--- config.mk ---
export PLATFORM = ihp-sg13g2
export DESIGN_NAME = hazard_ctrl
export DESIGN_NICKNAME = d
export VERILOG_FILES = /design/src/rtl/core_pkg.sv /design/src/rtl/sat_counter.sv /design/src/rtl/hazard_ctrl.sv
export SDC_FILE = /design/constraint.sdc
export NUM_CORES = 1
export LEC_CHECK = 0
export ABC_CLOCK_PERIOD_IN_PS = 1500
export BUFFER_PORTS_ARGS = -buffer_cell sg13g2_buf_2
export CAP_MARGIN = 10
export CORE_ASPECT_RATIO = 0.6
export CORE_MARGIN = 20
export CORE_UTILIZATION = 38
export CTS_CLUSTER_DIAMETER = 200
export CTS_CLUSTER_SIZE = 8
export DETAILED_ROUTE_END_ITERATION = 8
export MAX_ROUTING_LAYER = Metal4
export REMOVE_ABC_BUFFERS = 1
export SLEW_MARGIN = 20
export SYNTH_ARGS = -nofsm -noshare
export SYNTH_HDL_FRONTEND = slang
export SYNTH_SLANG_ARGS = --single-unit
--- constraint.sdc ---
create_clock -name clk -period 1.5 [get_ports clk]
set_clock_uncertainty 0.1 [all_clocks]
set_input_delay 0.075 -clock clk [delete_from_list [all_inputs] [get_ports clk]]
set_output_delay 0.075 -clock clk [all_outputs]
set_load 0.02 [all_outputs]
--- src/rtl/core_pkg.sv ---
// Definitions shared by the RV32I core control blocks: the hazard FSM states,
// well-known register numbers and the opcode constants used by decode.
package core_pkg;

    typedef enum logic [1:0] {
        ST_RUN   = 2'd0,
        ST_DRAIN = 2'd1,
        ST_HALT  = 2'd2
    } state_t;

    localparam logic [4:0]  REG_X17        = 5'd17;
    localparam logic [31:0] ECALL_HALT_VAL = 32'd10;

    localparam logic [6:0] OPC_LOAD   = 7'b0000011;
    localparam logic [6:0] OPC_STORE  = 7'b0100011;
    localparam logic [6:0] OPC_OP_IMM = 7'b0010011;
    localparam logic [6:0] OPC_OP     = 7'b0110011;
    localparam logic [6:0] OPC_BRANCH = 7'b1100011;
    localparam logic [6:0] OPC_JAL    = 7'b1101111;
    localparam logic [6:0] OPC_JALR   = 7'b1100111;
    localparam logic [6:0] OPC_LUI    = 7'b0110111;
    localparam logic [6:0] OPC_AUIPC  = 7'b0010111;
    localparam logic [6:0] OPC_SYSTEM = 7'b1110011;

endpackage

--- src/rtl/sat_counter.sv ---
// Event counter that sticks at its maximum value instead of wrapping.
// clr is synchronous and takes priority over inc.
module sat_counter #(
    parameter int W = 32
) (
    input  logic         clk,
    input  logic         clr,
    input  logic         inc,
    output logic [W-1:0] q
);

    logic [W-1:0] cnt_q;

    always_ff @(posedge clk) begin
        if (clr) begin
            cnt_q <= '0;
        end else if (inc && (cnt_q != {W{1'b1}})) begin
            cnt_q <= cnt_q + W'(1);
        end
    end

    assign q = cnt_q;

endmodule

--- src/rtl/hazard_ctrl.sv ---
// Load-use / redirect hazard control for the 5-stage pipe, plus the ecall
// drain-then-halt sequence and stall/flush performance counters.
//
//   state    | meaning
//   ---------+-------------------------------------------------------------
//   ST_RUN   | normal issue; hazards resolved by stall, bubble or flush
//   ST_DRAIN | halting ecall ahead in the pipe; older instructions retire
//   ST_HALT  | pipe empty, core halted until reset
module hazard_ctrl
    import core_pkg::*;
#(
    parameter int DRAIN_CYCLES = 3,
    parameter int CNT_W        = 32
) (
    input  logic             clk,
    input  logic             reset,
    input  logic [4:0]       id_rs1,
    input  logic [4:0]       id_rs2,
    input  logic             id_use_rs1,
    input  logic             id_use_rs2,
    input  logic             id_is_ecall,
    input  logic             id_x17_is_ten,
    input  logic [4:0]       ex_rd,
    input  logic             ex_mem_read,
    input  logic             ex_redirect,
    output logic             pc_write,
    output logic             if_id_write,
    output logic             if_id_flush,
    output logic             id_ex_bubble,
    output logic             halted,
    output logic [CNT_W-1:0] stall_cnt,
    output logic [CNT_W-1:0] flush_cnt
);

    localparam int DW = (DRAIN_CYCLES > 1) ? $clog2(DRAIN_CYCLES) : 1;
    localparam logic [DW-1:0] DRAIN_LOAD = DW'(DRAIN_CYCLES - 1);

    state_t        state_q, state_d;
    logic [DW-1:0] drain_q, drain_d;
    logic          load_use, ecall_use;
    logic          stall_inc, flush_inc;

    // x0 is hardwired, so a load targeting it never creates a dependency.
    assign load_use = ex_mem_read && (ex_rd != 5'd0) &&
                      ((id_use_rs1 && (ex_rd == id_rs1)) ||
                       (id_use_rs2 && (ex_rd == id_rs2)));

    assign ecall_use = id_is_ecall && ex_mem_read && (ex_rd == REG_X17);

    always_ff @(posedge clk) begin
        if (reset) begin
            state_q <= ST_RUN;
            drain_q <= '0;
        end else begin
            state_q <= state_d;
            drain_q <= drain_d;
        end
    end

    always_comb begin
        state_d      = state_q;
        drain_d      = drain_q;
        pc_write     = 1'b1;
        if_id_write  = 1'b1;
        if_id_flush  = 1'b0;
        id_ex_bubble = 1'b0;
        halted       = 1'b0;
        stall_inc    = 1'b0;
        flush_inc    = 1'b0;

        if (!reset) begin
            unique case (state_q)
                ST_RUN: begin
                    if (ex_redirect) begin
                        // ID holds a wrong-path instruction; its hazards are moot.
                        if_id_flush  = 1'b1;
                        id_ex_bubble = 1'b1;
                        flush_inc    = 1'b1;
                    end else if (load_use || ecall_use) begin
                        pc_write     = 1'b0;
                        if_id_write  = 1'b0;
                        id_ex_bubble = 1'b1;
                        stall_inc    = 1'b1;
                    end else if (id_is_ecall && id_x17_is_ten) begin
                        pc_write    = 1'b0;
                        if_id_flush = 1'b1;
                        state_d     = ST_DRAIN;
                        drain_d     = DRAIN_LOAD;
                    end
                end
                ST_DRAIN: begin
                    pc_write     = 1'b0;
                    if_id_write  = 1'b0;
                    id_ex_bubble = 1'b1;
                    if (drain_q == '0) begin
                        state_d = ST_HALT;
                    end else begin
                        drain_d = drain_q - DW'(1);
                    end
                end
                ST_HALT: begin
                    pc_write     = 1'b0;
                    if_id_write  = 1'b0;
                    id_ex_bubble = 1'b1;
                    halted       = 1'b1;
                end
                default: begin
                    state_d = ST_RUN;
                end
            endcase
        end
    end

    sat_counter #(.W(CNT_W)) u_stall_cnt (
        .clk (clk),
        .clr (reset),
        .inc (stall_inc),
        .q   (stall_cnt)
    );

    sat_counter #(.W(CNT_W)) u_flush_cnt (
        .clk (clk),
        .clr (reset),
        .inc (flush_inc),
        .q   (flush_cnt)
    );

endmodule
After elaboration in Yosys (flattened, before gate mapping)
Index checks and enable logic that the tools add are counted.
W data, S select, Z words.
{"block": "word_totals", "in_bits": 23, "out_inout_bits": 69, "ff_bits": 68}
{"block": "classes", "add_sub_neg": 3, "bitwise_logic": 1, "reduce_logical": 18, "n_eq_ne": 12, "n_mux": 36}
{"cell": "$add A32 B1 Y32 const B", "n": 2}
{"cell": "$ne A32 B32 Y1 const B", "n": 2}
{"cell": "$mux W1", "n": 23}
{"cell": "$mux W2", "n": 8}
{"cell": "$eq A5 B5 Y1", "n": 2}
{"cell": "$ne A2 B2 Y1 const B", "n": 5}
{"cell": "$reduce_and A5 Y1", "n": 2}
{"cell": "$logic_and A1 B1 Y1", "n": 9}
{"cell": "$pmux W1 S2", "n": 3}
{"cell": "$pmux W2 S3", "n": 1}
{"cell": "$eq A5 B5 Y1 const B", "n": 1}
{"cell": "$reduce_bool A5 Y1", "n": 1}
{"cell": "$logic_not A2 Y1", "n": 2}
{"cell": "$pmux W2 S2", "n": 1}
{"cell": "$eq A2 B1 Y1 const B", "n": 1}
{"cell": "$eq A2 B2 Y1 const B", "n": 1}
{"cell": "$logic_or A1 B1 Y1", "n": 2}
{"cell": "$reduce_bool A2 Y1", "n": 1}
{"cell": "$reduce_or A2 Y1", "n": 1}
{"cell": "$sub A2 B1 Y2 const B", "n": 1}
{"cell": "$not A1 Y1", "n": 1}

Logic depth before layout (Yosys ltp)
Gate-level depths: netlist of run 1.
{"block": "depth", "depth_word": 10, "ltp_mapped": 9, "depth_no_buf": 6}

Cells and area by module
From an unflattened synthesis of run 1, not the netlist that was laid out.
{"block": "hier_totals", "cells_unflattened": 474, "hier_area_um2": 7371.9}
{"mod": "sat_counter (u_stall_cnt)", "area_each_um2": 3374.7, "cells_per_inst": 212, "instances": 1}
{"mod": "sat_counter (u_flush_cnt)", "area_each_um2": 3169.8, "cells_per_inst": 193, "instances": 1}
{"mod": "hazard_ctrl", "area_each_um2": 827.4, "cells_per_inst": 69, "instances": 1}

Least setup slack after synthesis of run 1
No wires, ideal clock.
{"block": "synth_timing", "path_kind": "register -> register", "from": "reg u_stall_cnt.cnt_q[0], in the netlist u_stall_cnt.q[0]", "to": "reg u_stall_cnt.cnt_q[27], in the netlist u_stall_cnt.q[27]", "arrival_time_ps": 1355, "stages_incl_launch_ff": 10, "path_buffers": 3, "t_required_ps": 1278, "path_slack_ps": -77, "setup_time_ps": 122, "period_less_slack_ps": 1577, "path_cell_list": "dfrbpq_1 > buf_2 > and4_1 > and4_1 > buf_1 > nand3_1 > or4_1 > buf_2 > nor3_1 > mux2_1"}
{"block": "synth_via", "elab_chain_cells": 2, "elab_cells_between_ends": 3, "cone_classes": "1 x add/sub; 1 x eq/ne; 1 x reduce/logical"}
{"element": "start, declared", "line_no": "sat_counter.sv:12", "rtl": "logic [W-1:0] cnt_q;"}
{"element": "start signal, assigned", "line_no": "sat_counter.sv:18", "rtl": "cnt_q <= cnt_q + W'(1);"}
{"element": "branches (longest 2 deep; another with $add A32 B1 Y32)"}
Several ways; the timed one is not identified.
A chain may end at the register's enable or synchronous reset.

Worst setup path after layout of run 1
{"block": "layout_timing", "from": "reg u_flush_cnt.cnt_q[2], in the netlist u_flush_cnt.q[2]", "to": "reg u_flush_cnt.cnt_q[2], in the netlist u_flush_cnt.q[2]"}
{"block": "layout_via", "elab_chain_cells": 2, "elab_cells_between_ends": 3, "cone_classes": "1 x add/sub; 1 x eq/ne; 1 x reduce/logical"}
{"element": "start, declared", "line_no": "sat_counter.sv:12"}
{"element": "start signal, assigned", "line_no": "sat_counter.sv:18"}
{"element": "branches (longest 2 deep; another with $add A32 B1 Y32)"}
Several ways; the timed one is not identified.

==> impl_metrics.json, run 1 <==
{
  "status": "complete, but fails checks",
  "violations": "max-fanout violations, negative setup slack",
  "numPortBuffers": 91,
  "comb_power_share_pct": 3.6,
  "fmax_mhz": 656.2,
  "path_common_cell": "nand4_1",
  "required_ns": 1.56,
  "drive_gt1_share_pct": 22.03,
  "wl_per_cell_um": 22.79,
  "cp_slowest_stage_delay_ns": 0.19,
  "worstPathArrival_ns": 1.59,
  "seq_area_frac_synth_pct": 45.34,
  "antenna_found_initial": 0,
  "min_path_type": "in -> reg",
  "ys_types": 30,
  "cts_buffers": 17,
  "drv_fanout": 1,
  "placementRows": 27,
  "worst_slack_ns": -0.02400,
  "period_share_pct": 101.6,
  "cpLargestDelayFamily": "simple AND/OR/NAND/NOR gates",
  "drtPass1Iterations": 4,
  "slew_viol_final": 0,
  "final_nets": 762,
  "io_pins": 92,
  "slowest_stage": "dfrbpq_1",
  "routed_via_density": 5.358,
  "cts_tree": "done",
  "postRouteAntennaNets": 0,
  "ir_drop_uv": 8525,
  "place_area_um2": 9279,
  "cap_violations": 0,
  "grt_use_total_pct": 9.775,
  "crit_type": "reg -> reg",
  "rsz0062_at_grt": "true",
  "power_mw": 4.945,
  "grt_max_degree": 17,
  "cts.clk_slew.worst_paths_ns": 0.03,
  "die_w_um": 219.5,
  "ff_latch_area_um2": 3342,
  "clk_path_buf_depth": 2,
  "leakagePower_nw": 546.2,
  "p_sw_share_pct": 15.99,
  "start_util_pct": 40.20,
  "setup_violations": 1,
  "period_minus_slack_ns": 1.524,
  "grt_pass1_wl_um": 26490,
  "cts-htree-levels": 4,
  "worstMarginPinSlew_ns": 0.2103,
  "fillCellCount": 1025,
  "gp_congestion": 0.6985,
  "synth-main-ff-cell": "dfrbpq_1",
  "internal-power_mw": 4.154,
  "core-area_um2": 18270,
  "relSlewSlack_pct": 91.61,
  "drt_iter0_drc": 233,
  "die_area_um2": 32420,
  "clkPwrFrac_pct": 46.4,
  "clkLatencyLatePin_ns": 0.30,
  "synth.avg_cell_area_um2": 15.63,
  "power.density_nw_per_um2": 472.5,
  "switchingPower_mw": 0.7907,
  "antennaDiodeCount": 0,
  "num_tap_cells": 0,
  "yosysWarningCount": 1,
  "grt_pass1_vias": 4284,
  "crit_chain": "nand4_1, buf_1, nor4_1, buf_2, nand4_1, buf_4, and4_1, xnor2_1, nor2_1",
  "tns_ns": -0.02400,
  "drt_wl_total_um": 17070,
  "grt-ovfl-total": 0,
  "crit_buf_inv": 3,
  "vias": 4013,
  "cts_sinks": 68,
  "dp_hpwl_um": 13500,
  "syn_inst": 470,
  "synth_area_um2": 7347,
  "drc": 0,
  "multi_input_area_um2": 3785,
  "hold_viol": 0,
  "fp.dieH_um": 147.7,
  "cp-end-kind": "flop",
  "seqPwrFrac_pct": 50.0,
  "fin_area_um2": 10470,
  "ys_ff_latch": 68,
  "root_buffer": "buf_8",
  "start_kind": "flop",
  "cp_max_fo": 7,
  "area_delta_synth_final_pct": 42.46,
  "reg2reg_slack_ns": -0.02
}
per-stage QoR:
| step | util (%) | hold slack [ns] | instances | worst slack, ns |
|---|---|---|---|---|
| finish | 57.27 | 0.01716 | 749 | -0.02400 |
| global route | 57.27 | 0.02116 | 749 | -0.08324 |
| floorplan | - | 0.02772 | 504 | -0.1983 |
| detailed placement | 50.78 | 0.2208 | 699 | -0.1236 |
| CTS | 55.78 | 0.001803 | 736 | 0.0001769 |
| global placement | 50.78 | 0.2112 | 699 | -0.06681 |
per-layer routing:
metal	part of all wire (%)	wire, um	vias to the layer above	track usage [%]
Metal2	50	8516	1785	15.55
Metal4	1.4	235	0	0
Metal1	-	-	2172	-
Metal3	49	8315	56	12.84
Metal5	0	0	-	-
repair_timing:
item                                   in CTS  in global routing
endpoints found under the hold margin       8                  0
resized for setup                           3                 33
pin swaps                                   4                 29
setup buffers                               6                 13
hold buffers                                2                  0
setup endpoints to repair                  21                 54
worst reg2reg max path, stage delays in order, from the launching register on:
cell,delay [ns]
dfrbpq_1,0.19
nand4_1,0.18
buf_1,0.15
nor4_1,0.17
buf_2,0.13
nand4_1,0.10
buf_4,0.12
and4_1,0.10
xnor2_1,0.09
nor2_1,0.07
power groups by stage:
stage	sequential, mW	clock, mW	combinational, mW
6_report	2.47	2.29	0.180
5_1_grt	2.47	2.42	0.200
4_1_cts	2.47	2.34	0.176
3_5_place_dp	2.49	0	0.171
3_3_place_gp	2.49	0	0.167
2_1_floorplan	2.50	0	0.0746
cell usage in the layout, fill, tap and decap left out, types with 10 or more instances in the layout:
cell,Yosys,final
mux2_1,13,13
buf_1,27,96
nand3_1,22,22
and4_1,12,10
a21oi_1,25,24
buf_16,0,18
o21ai_1,22,22
inv_1,15,27
nand4_1,20,20
or3_1,15,15
xnor2_1,17,17
nor3_2,3,15
tiehi,1,68
buf_2,5,107
xor2_1,18,18
nor2b_1,18,18
and2_1,10,10
nand2_1,28,28
nor2_1,52,50
dfrbpq_1,68,62
nor3_1,37,25
cell families (layout without fill, tap and decap cells):
family                 after synthesis  count (layout)  synth area share, %
AO/OA/AOI/OAI                       50              50                6.397
XOR/XNOR                            35              35                6.915
buffers and inverters               48             260                4.594
flip-flops                          68              68                45.34
multiplexers                        13              13                3.211
other                                1              68              0.09879
AND/OR/NAND/NOR                    255             255                33.44
cell usage after synthesis (all sizes together) (13+ instances only):
| cell | instances | area, um2 |
|---|---|---|
| nand4 | 20 | 217.7 |
| dfrbpq | 68 | 3331 |
| nor3 | 40 | 384.7 |
| xnor2 | 17 | 246.8 |
| nor2 | 52 | 377.4 |
| a21oi | 25 | 226.8 |
| mux2 | 13 | 235.9 |
| buf | 33 | 255.8 |
| nor2b | 18 | 163.3 |
| inv | 15 | 81.65 |
| nand3 | 22 | 199.6 |
| or3 | 15 | 190.5 |
| xor2 | 18 | 261.3 |
| o21ai | 22 | 199.6 |
| nand2 | 29 | 214.1 |
layout make-up:
class,instances,share of cell area (%)
clock buffers,17,7.160
clock inverters,12,0.6241
inverters,15,0.7802
multi-input cells,353,36.16
flip-flops and latches,68,31.93
tie cells,68,4.716
repair buffers,216,18.62
final timing paths:
check | start | endpoint | cells past startpoint
worst min register to register | u_flush_cnt.q[29] | u_flush_cnt.q[29] | 2
worst min-delay path | id_is_ecall | state_q[0] | 5
worst max register to register | u_flush_cnt.q[2] | u_flush_cnt.q[2] | 9
worst max-delay path | u_flush_cnt.q[2] | u_flush_cnt.q[2] | 9
registers in the layout, summed over array words and instances, names as in the netlist:
name / cells
u_stall_cnt.q: 32
state_q: 2
u_flush_cnt.q: 32
drain_q: 2
(Power assumes the default switching activity.)
==> run 2, diff against run 1 <==
--- a/config.mk
+++ b/config.mk
@@ -5,6 +5,7 @@
 export SDC_FILE = /design/constraint.sdc
 export NUM_CORES = 1
 export LEC_CHECK = 0
+export ABC_AREA = 1
 export ABC_CLOCK_PERIOD_IN_PS = 1500
 export BUFFER_PORTS_ARGS = -buffer_cell sg13g2_buf_2
 export CAP_MARGIN = 10
==> run 2 against run 1 <==
  * The run still ends with max-fanout violations, negative setup slack unresolved
  * Global-route usage up 1.5 points
  * Critical path depth up 21
  * Flip-flop and latch count unchanged
  * Cell count up 24%
  * Sequential power about the same
  * Synthesized area down 2.1%
  * Die area down 1.6%
  * Largest power group unchanged
==> impl_metrics.json, run 2 <==
{
  "gp_congestion": 0.6982,
  "worstPathArrival_ns": 2.72,
  "seqPwrFrac_pct": 49.5,
  "power.density_nw_per_um2": 431.2,
  "seq_area_frac_synth_pct": 46.31,
  "grt_pass1_vias": 4801,
  "hp-start": "ex_redirect",
  "whs_path_depth": 6,
  "timing.rr.start": "u_stall_cnt.q[0]",
  "drive_gt1_share_pct": 26.51,
  "postRouteAntennaNets": 0,
  "grt_pass1_wl_um": 30410,
  "cp_slowest_stage_delay_ns": 0.18,
  "ir_drop_uv": 6812,
  "synth_area_leader_cell": "dfrbpq_1",
  "slowest_stage": "dfrbpq_1",
  "drc": 0,
  "vias": 4671,
  "numPortBuffers": 91,
  "cts_sinks": 68,
  "grt-ovfl-total": 0,
  "area_delta_synth_final_pct": 60.76,
  "wl_metal2_um": 10060,
  "reg2reg_slack_ns": -1.16,
  "grt_use_total_pct": 11.31,
  "drv_fanout": 1,
  "synth-main-ff-cell": "dfrbpq_1",
  "io_pins": 92,
  "worstMarginPinSlew_ns": 0.2595,
  "antenna_found_initial": 0,
  "synthTopCellsByArea": "dfrbpq_1 (46%), nand2_1 (8.4%), nand3_1 (7.3%)",
  "comb_power_share_pct": 4.3,
  "placementRows": 27,
  "wl_metal3_um": 8751,
  "period_minus_slack_ns": 2.660,
  "hold_viol": 0,
  "hold_end": "u_stall_cnt.q[8]",
  "antennaDiodeCount": 0,
  "timing.rr.end": "u_stall_cnt.q[18]",
  "ys_ff_latch": 68,
  "fmax_mhz": 376.0,
  "rsz0062_at_grt": "true",
  "period_share_pct": 177.3,
  "synth_commonest_cells": "nand2_1 (83), dfrbpq_1 (68), inv_1 (66)",
  "relSlewSlack_pct": 89.65,
  "die_area_um2": 31900,
  "cts.clk_slew.worst_paths_ns": 0.03,
  "min_path_type": "in -> reg",
  "final_util_pct": 63.98,
  "dp_hpwl_um": 13260,
  "routed_via_density": 5.033,
  "slew_viol_final": 0,
  "fp.dieH_um": 146.6,
  "cpLargestDelayFamily": "simple AND/OR/NAND/NOR gates",
  "r2r.worst_path.cells": 30,
  "layout_common_cells": "buf_1 (212), buf_2 (108), inv_1 (78)",
  "start_kind": "flop",
  "die_w_um": 217.6,
  "crit_type": "reg -> reg",
  "cts-htree-levels": 4,
  "synth.avg_cell_area_um2": 14.05,
  "num_tap_cells": 0,
  "power_mw": 4.987,
  "root_buffer": "buf_8",
  "path_common_cell": "buf_1",
  "cts_tree": "done",
  "metal4_length_um": 671,
  "setup_violations": 64,
  "wl_per_cell_um": 21.00,
  "drt_iter0_drc": 304,
  "synth_area_um2": 7194,
  "switchingPower_mw": 0.8210,
  "clkLatencyLatePin_ns": 0.29,
  "internal-power_mw": 4.165,
  "clkPwrFrac_pct": 46.2,
  "cp-end-kind": "flop",
  "clk_path_buf_depth": 2,
  "drt_wl_total_um": 19480,
  "cts_buffers": 17,
  "final_common_cell": "buf_1",
  "violations": "max-fanout violations, negative setup slack",
  "synth.most_common_cell": "nand2_1",
  "core-area_um2": 18080,
  "drtPass1Iterations": 4,
  "yosys.area.top_type_share_pct": 46.31,
  "final_nets": 941,
  "cp_max_fo": 2,
  "grt_max_degree": 17,
  "yosysWarningCount": 1,
  "status": "complete, but fails checks",
  "start_util_pct": 39.80,
  "worst_slack_ns": -1.160,
  "ys_types": 28,
  "p_sw_share_pct": 16.47,
  "syn_inst": 512,
  "cap_violations": 0,
  "required_ns": 1.57,
  "leakagePower_nw": 484.0,
  "crit_buf_inv": 12
}
run 2: what timing repair did:
item                                    4_1_cts  5_1_grt
hold endpoints to repair                      4        0
pin swaps                                    24       35
setup buffers                               117       34
gates resized for setup                      66       32
endpoints found under the setup margin       64       64
hold buffers                                  3        0
run 2: final cells by class:
| class | instances | area, um2 |
|---|---|---|
| Clock inverter | 12 | 65.32 |
| Multi-Input combinational cell | 354 | 3558 |
| Sequential cell | 68 | 3333 |
| Clock buffer | 17 | 749.3 |
| Timing Repair Buffer | 343 | 3006 |
| Fill cell | 929 | 6512 |
| Tie cell | 68 | 493.5 |
| Inverter | 66 | 359.3 |
run 2: logic make-up after synthesis:
family	after synthesis	synth area share, %
xor gates and xnor gates	19	3.834
buffers and inverters	89	8.550
DFF	68	46.31
AOI/OAI and AO/OA	66	9.255
other	1	0.1009
and+or+nand+nor	269	31.95
run 2: metrics by stage:
step                setup WS (ns)  TNS [ns]  area (um2)  cells  hold WS [ns]
global route               -1.367    -80.13       11570    928        0.1297
global placement           -1.074    -63.67        9390    779        0.1895
floorplan                  -2.324   -122.96        7425    556       0.02490
CTS                        -1.078    -62.98       11350    920       0.09491
finish                     -1.160    -64.02       11570    928        0.1286
detailed placement         -1.271    -69.08        9390    779        0.1964
run 2: tightest hold or removal path, cell delays in order:
cell and delay (ns):
buf_2 0.07, nor2_1 0.04, buf_2 0.09, buf_4 0.09, nand3_1 0.06, a21oi_1 0.07
run 2: routing by layer:
| metal | global-route usage (%) | up-vias | part of all wire [%] |
|---|---|---|---|
| Metal2 | 19.86 | 2085 | 52 |
| Metal5 | - | - | 0 |
| Metal4 | 0.3208 | 0 | 3.4 |
| Metal3 | 13.18 | 113 | 45 |
| Metal1 | - | 2473 | - |
run 2: worst max path at each step:
stage	start	endpoint	slack [ns]	cells past startpoint
2_1_floorplan	u_flush_cnt.q[1]	u_flush_cnt.q[10]	-2.32	14
3_5_place_dp	u_stall_cnt.q[2]	u_stall_cnt.q[11]	-1.27	24
4_1_cts	u_stall_cnt.q[1]	u_stall_cnt.q[26]	-1.08	24
3_3_place_gp	u_stall_cnt.q[2]	u_stall_cnt.q[11]	-1.07	24
6_report	u_stall_cnt.q[0]	u_stall_cnt.q[18]	-1.16	30
5_1_grt	u_stall_cnt.q[0]	u_stall_cnt.q[7]	-1.37	24
run 2: power groups by stage:
stage | Clock (mW) | Sequential (mW) | Combinational [mW]
floorplan | 0 | 2.49 | 0.0884
detailed placement | 0 | 2.49 | 0.192
global route | 2.42 | 2.47 | 0.236
finish | 2.30 | 2.47 | 0.214
global placement | 0 | 2.49 | 0.186
CTS | 2.33 | 2.47 | 0.206
==> run 3, diff against run 2 <==
--- a/config.mk
+++ b/config.mk
@@ -6,7 +6,7 @@
 export NUM_CORES = 1
 export LEC_CHECK = 0
 export ABC_AREA = 1
-export ABC_CLOCK_PERIOD_IN_PS = 1500
+export ABC_CLOCK_PERIOD_IN_PS = 2210
 export BUFFER_PORTS_ARGS = -buffer_cell sg13g2_buf_2
 export CAP_MARGIN = 10
 export CORE_ASPECT_RATIO = 0.6
@@ -16,6 +16,7 @@
 export CTS_CLUSTER_SIZE = 8
 export DETAILED_ROUTE_END_ITERATION = 8
 export MAX_ROUTING_LAYER = Metal4
+export PLACE_DENSITY = 0.6
 export REMOVE_ABC_BUFFERS = 1
 export SLEW_MARGIN = 20
 export SYNTH_ARGS = -nofsm -noshare
==> constraint.sdc (replaced) <==
create_clock -name clk -period 2.21 [get_ports clk]
set_clock_uncertainty 0.1 [all_clocks]
set_input_delay 0.1105 -clock clk [delete_from_list [all_inputs] [get_ports clk]]
set_output_delay 0.1105 -clock clk [all_outputs]
set_load 0.02 [all_outputs]
==> run 3 against run 2 <==
  * The run still ends with max-fanout violations, negative setup slack unresolved
  * Final area is 3.5% higher
  * Worst setup slack improved by 0.36 ns
  * Global-route usage is 0.32 points higher
  * Clock power fell by 32%
  * Routed wire length is 12% higher
  * Cell count up 4.7%
  * Register-to-register slack better by 0.36 ns
  * Fmax down 12%
  * First-iteration DRC count fell by 3.0%
  * Largest cell class unchanged
  * Highest routed layer unchanged
==> impl_metrics.json, run 3 (synthesis results as in run 2) <==
{
  "drc": 0,
  "wl_per_cell_um": 22.46,
  "final_common_cell": "buf_1",
  "drt_iter0_drc": 295,
  "cts.clk_slew.worst_paths_ns": 0.03,
  "cts_tree": "done",
  "status": "complete, but fails checks",
  "clkLatencyLatePin_ns": 0.30,
  "drive_gt1_share_pct": 25.62,
  "grt_pass1_vias": 4896,
  "period_share_pct": 136.1,
  "violations": "max-fanout violations, negative setup slack",
  "placementRows": 27,
  "final_util_pct": 66.21,
  "cp_max_fo": 2,
  "cts_sinks": 68,
  "start_kind": "flop",
  "period_minus_slack_ns": 3.009,
  "drt_wl_total_um": 21830,
  "tns_ns": -36.15,
  "vias": 5136,
  "ir_drop_uv": 5059,
  "hold_viol": 0,
  "die_area_um2": 31900,
  "final_cells": 972,
  "cap_violations": 0,
  "leakagePower_nw": 467.4,
  "grt_use_total_pct": 11.63,
  "wl_metal2_um": 11020,
  "metal4_length_um": 1254,
  "timing.rr.end": "u_stall_cnt.q[16]",
  "grt_pass1_wl_um": 31120,
  "cts-htree-levels": 4,
  "setup_violations": 64,
  "antennaDiodeCount": 0,
  "place_area_um2": 8949,
  "timing.rr.start": "u_stall_cnt.q[2]",
  "worstPathArrival_ns": 3.07,
  "crit_type": "reg -> reg",
  "clk_path_buf_depth": 2,
  "min_path_type": "in -> reg",
  "r2r.worst_path.cells": 30,
  "antenna_found_initial": 0,
  "placed_cells": 732,
  "io_pins": 92,
  "drv_fanout": 1,
  "fp.dieH_um": 146.6,
  "routed_via_density": 5.284,
  "slew_viol_final": 0,
  "cp_slowest_stage_delay_ns": 0.19,
  "dp_hpwl_um": 13190,
  "whs_path_depth": 5,
  "drtPass1Iterations": 4,
  "final_nets": 985,
  "num_tap_cells": 0,
  "slowest_stage": "dfrbpq_1",
  "core-area_um2": 18080,
  "postCtsHoldBufs": 0,
  "grt_max_degree": 17,
  "ff_latch_area_um2": 3333,
  "required_ns": 2.28,
  "fin_area_um2": 11970,
  "path_common_cell": "buf_1",
  "area_delta_synth_final_pct": 66.36,
  "cp-end-kind": "flop",
  "layout_common_cells": "buf_1 (261), buf_2 (103), inv_1 (78)",
  "gp_congestion": 0.6838,
  "worstMarginPinSlew_ns": 0.2269,
  "fmax_mhz": 332.4,
  "power_mw": 3.377,
  "startpoint": "u_stall_cnt.q[2]",
  "numPortBuffers": 91,
  "die_w_um": 217.6,
  "multi_input_area_um2": 3571,
  "power.density_nw_per_um2": 282.2,
  "worst_slack_ns": -0.7988,
  "root_buffer": "buf_8",
  "relSlewSlack_pct": 90.95,
  "grt-ovfl-total": 0,
  "fillCellCount": 893,
  "cts_buffers": 17,
  "wl_metal3_um": 9560,
  "endpoint": "u_stall_cnt.q[16]",
  "postRouteAntennaNets": 0,
  "start_util_pct": 39.80,
  "rsz0062_at_grt": "true",
  "reg2reg_slack_ns": -0.80
}
[run 3: cell types whose count changed in the layout (fill, tap and decap cells not counted), moves of 2 or more]
cell           before  now
dlygate4sd3_1       3    0
nand2_2            41   39
buf_2             108  103
buf_8              14   20
nand2_1            54   56
nor2_1             42   32
buf_1             212  261
buf_4               6    2
nor2_2             15   25
[run 3: repair_timing]
| action | in CTS | in global routing |
|---|---|---|
| setup buffers | 189 | 50 |
| setup endpoints to repair | 64 | 64 |
| gates resized for setup | 51 | 75 |
| pin swaps | 22 | 43 |
[run 3: final cells by class]
class | instances | area share (%)
tie | 68 | 4.124
inverter | 66 | 3.002
sequential | 68 | 27.85
clock buffer | 17 | 6.261
multi-input combinational | 354 | 29.84
timing repair buffer | 387 | 28.38
clock inverter | 12 | 0.5458
[run 3: how the worst min path moves through the flow]
stage               slack, ns         startpoint                end
finish                   0.02      id_x17_is_ten         state_q[0]
global route             0.04      id_x17_is_ten         state_q[0]
CTS                    0.0009      id_x17_is_ten         state_q[0]
detailed placement       0.19  u_stall_cnt.q[24]  u_stall_cnt.q[24]
global placement         0.19  u_stall_cnt.q[23]  u_stall_cnt.q[23]
floorplan                0.06              reset  u_flush_cnt.q[14]
[run 3: worst max-delay path, delay by kind of cell (launching register included)]
family / cells / cell delay, ns
AO/OA/AOI/OAI: 1 / 0.11
buffers and inverters: 15 / 1.06
flip-flops: 1 / 0.19
AND/OR/NAND/NOR: 14 / 1.40
[run 3: stage by stage]
stage                     hold slack, ns  worst slack [ns]
after floorplan                  0.06040            -1.614
after global placement            0.1900           -0.3794
after detailed placement          0.1944           -0.5510
after CTS                      0.0008795           -0.3191
after global routing             0.03520            -1.027
final                            0.01966           -0.7988
[run 3: metal layers]
layer | vias to the layer above | global-route usage, % | part of all wire, %
Metal5 | - | - | 0
Metal4 | 0 | 0.1953 | 5.7
Metal3 | 211 | 13.72 | 44
Metal2 | 2357 | 20.32 | 50
Metal1 | 2568 | - | -
[run 3: report_power, final]
part           switching (mW)  total (mW)  internal [mW]
sequential            0.00214        1.68           1.67
clock                   0.467        1.57           1.10
combinational          0.0891       0.135         0.0460
total                   0.559        3.38           2.82
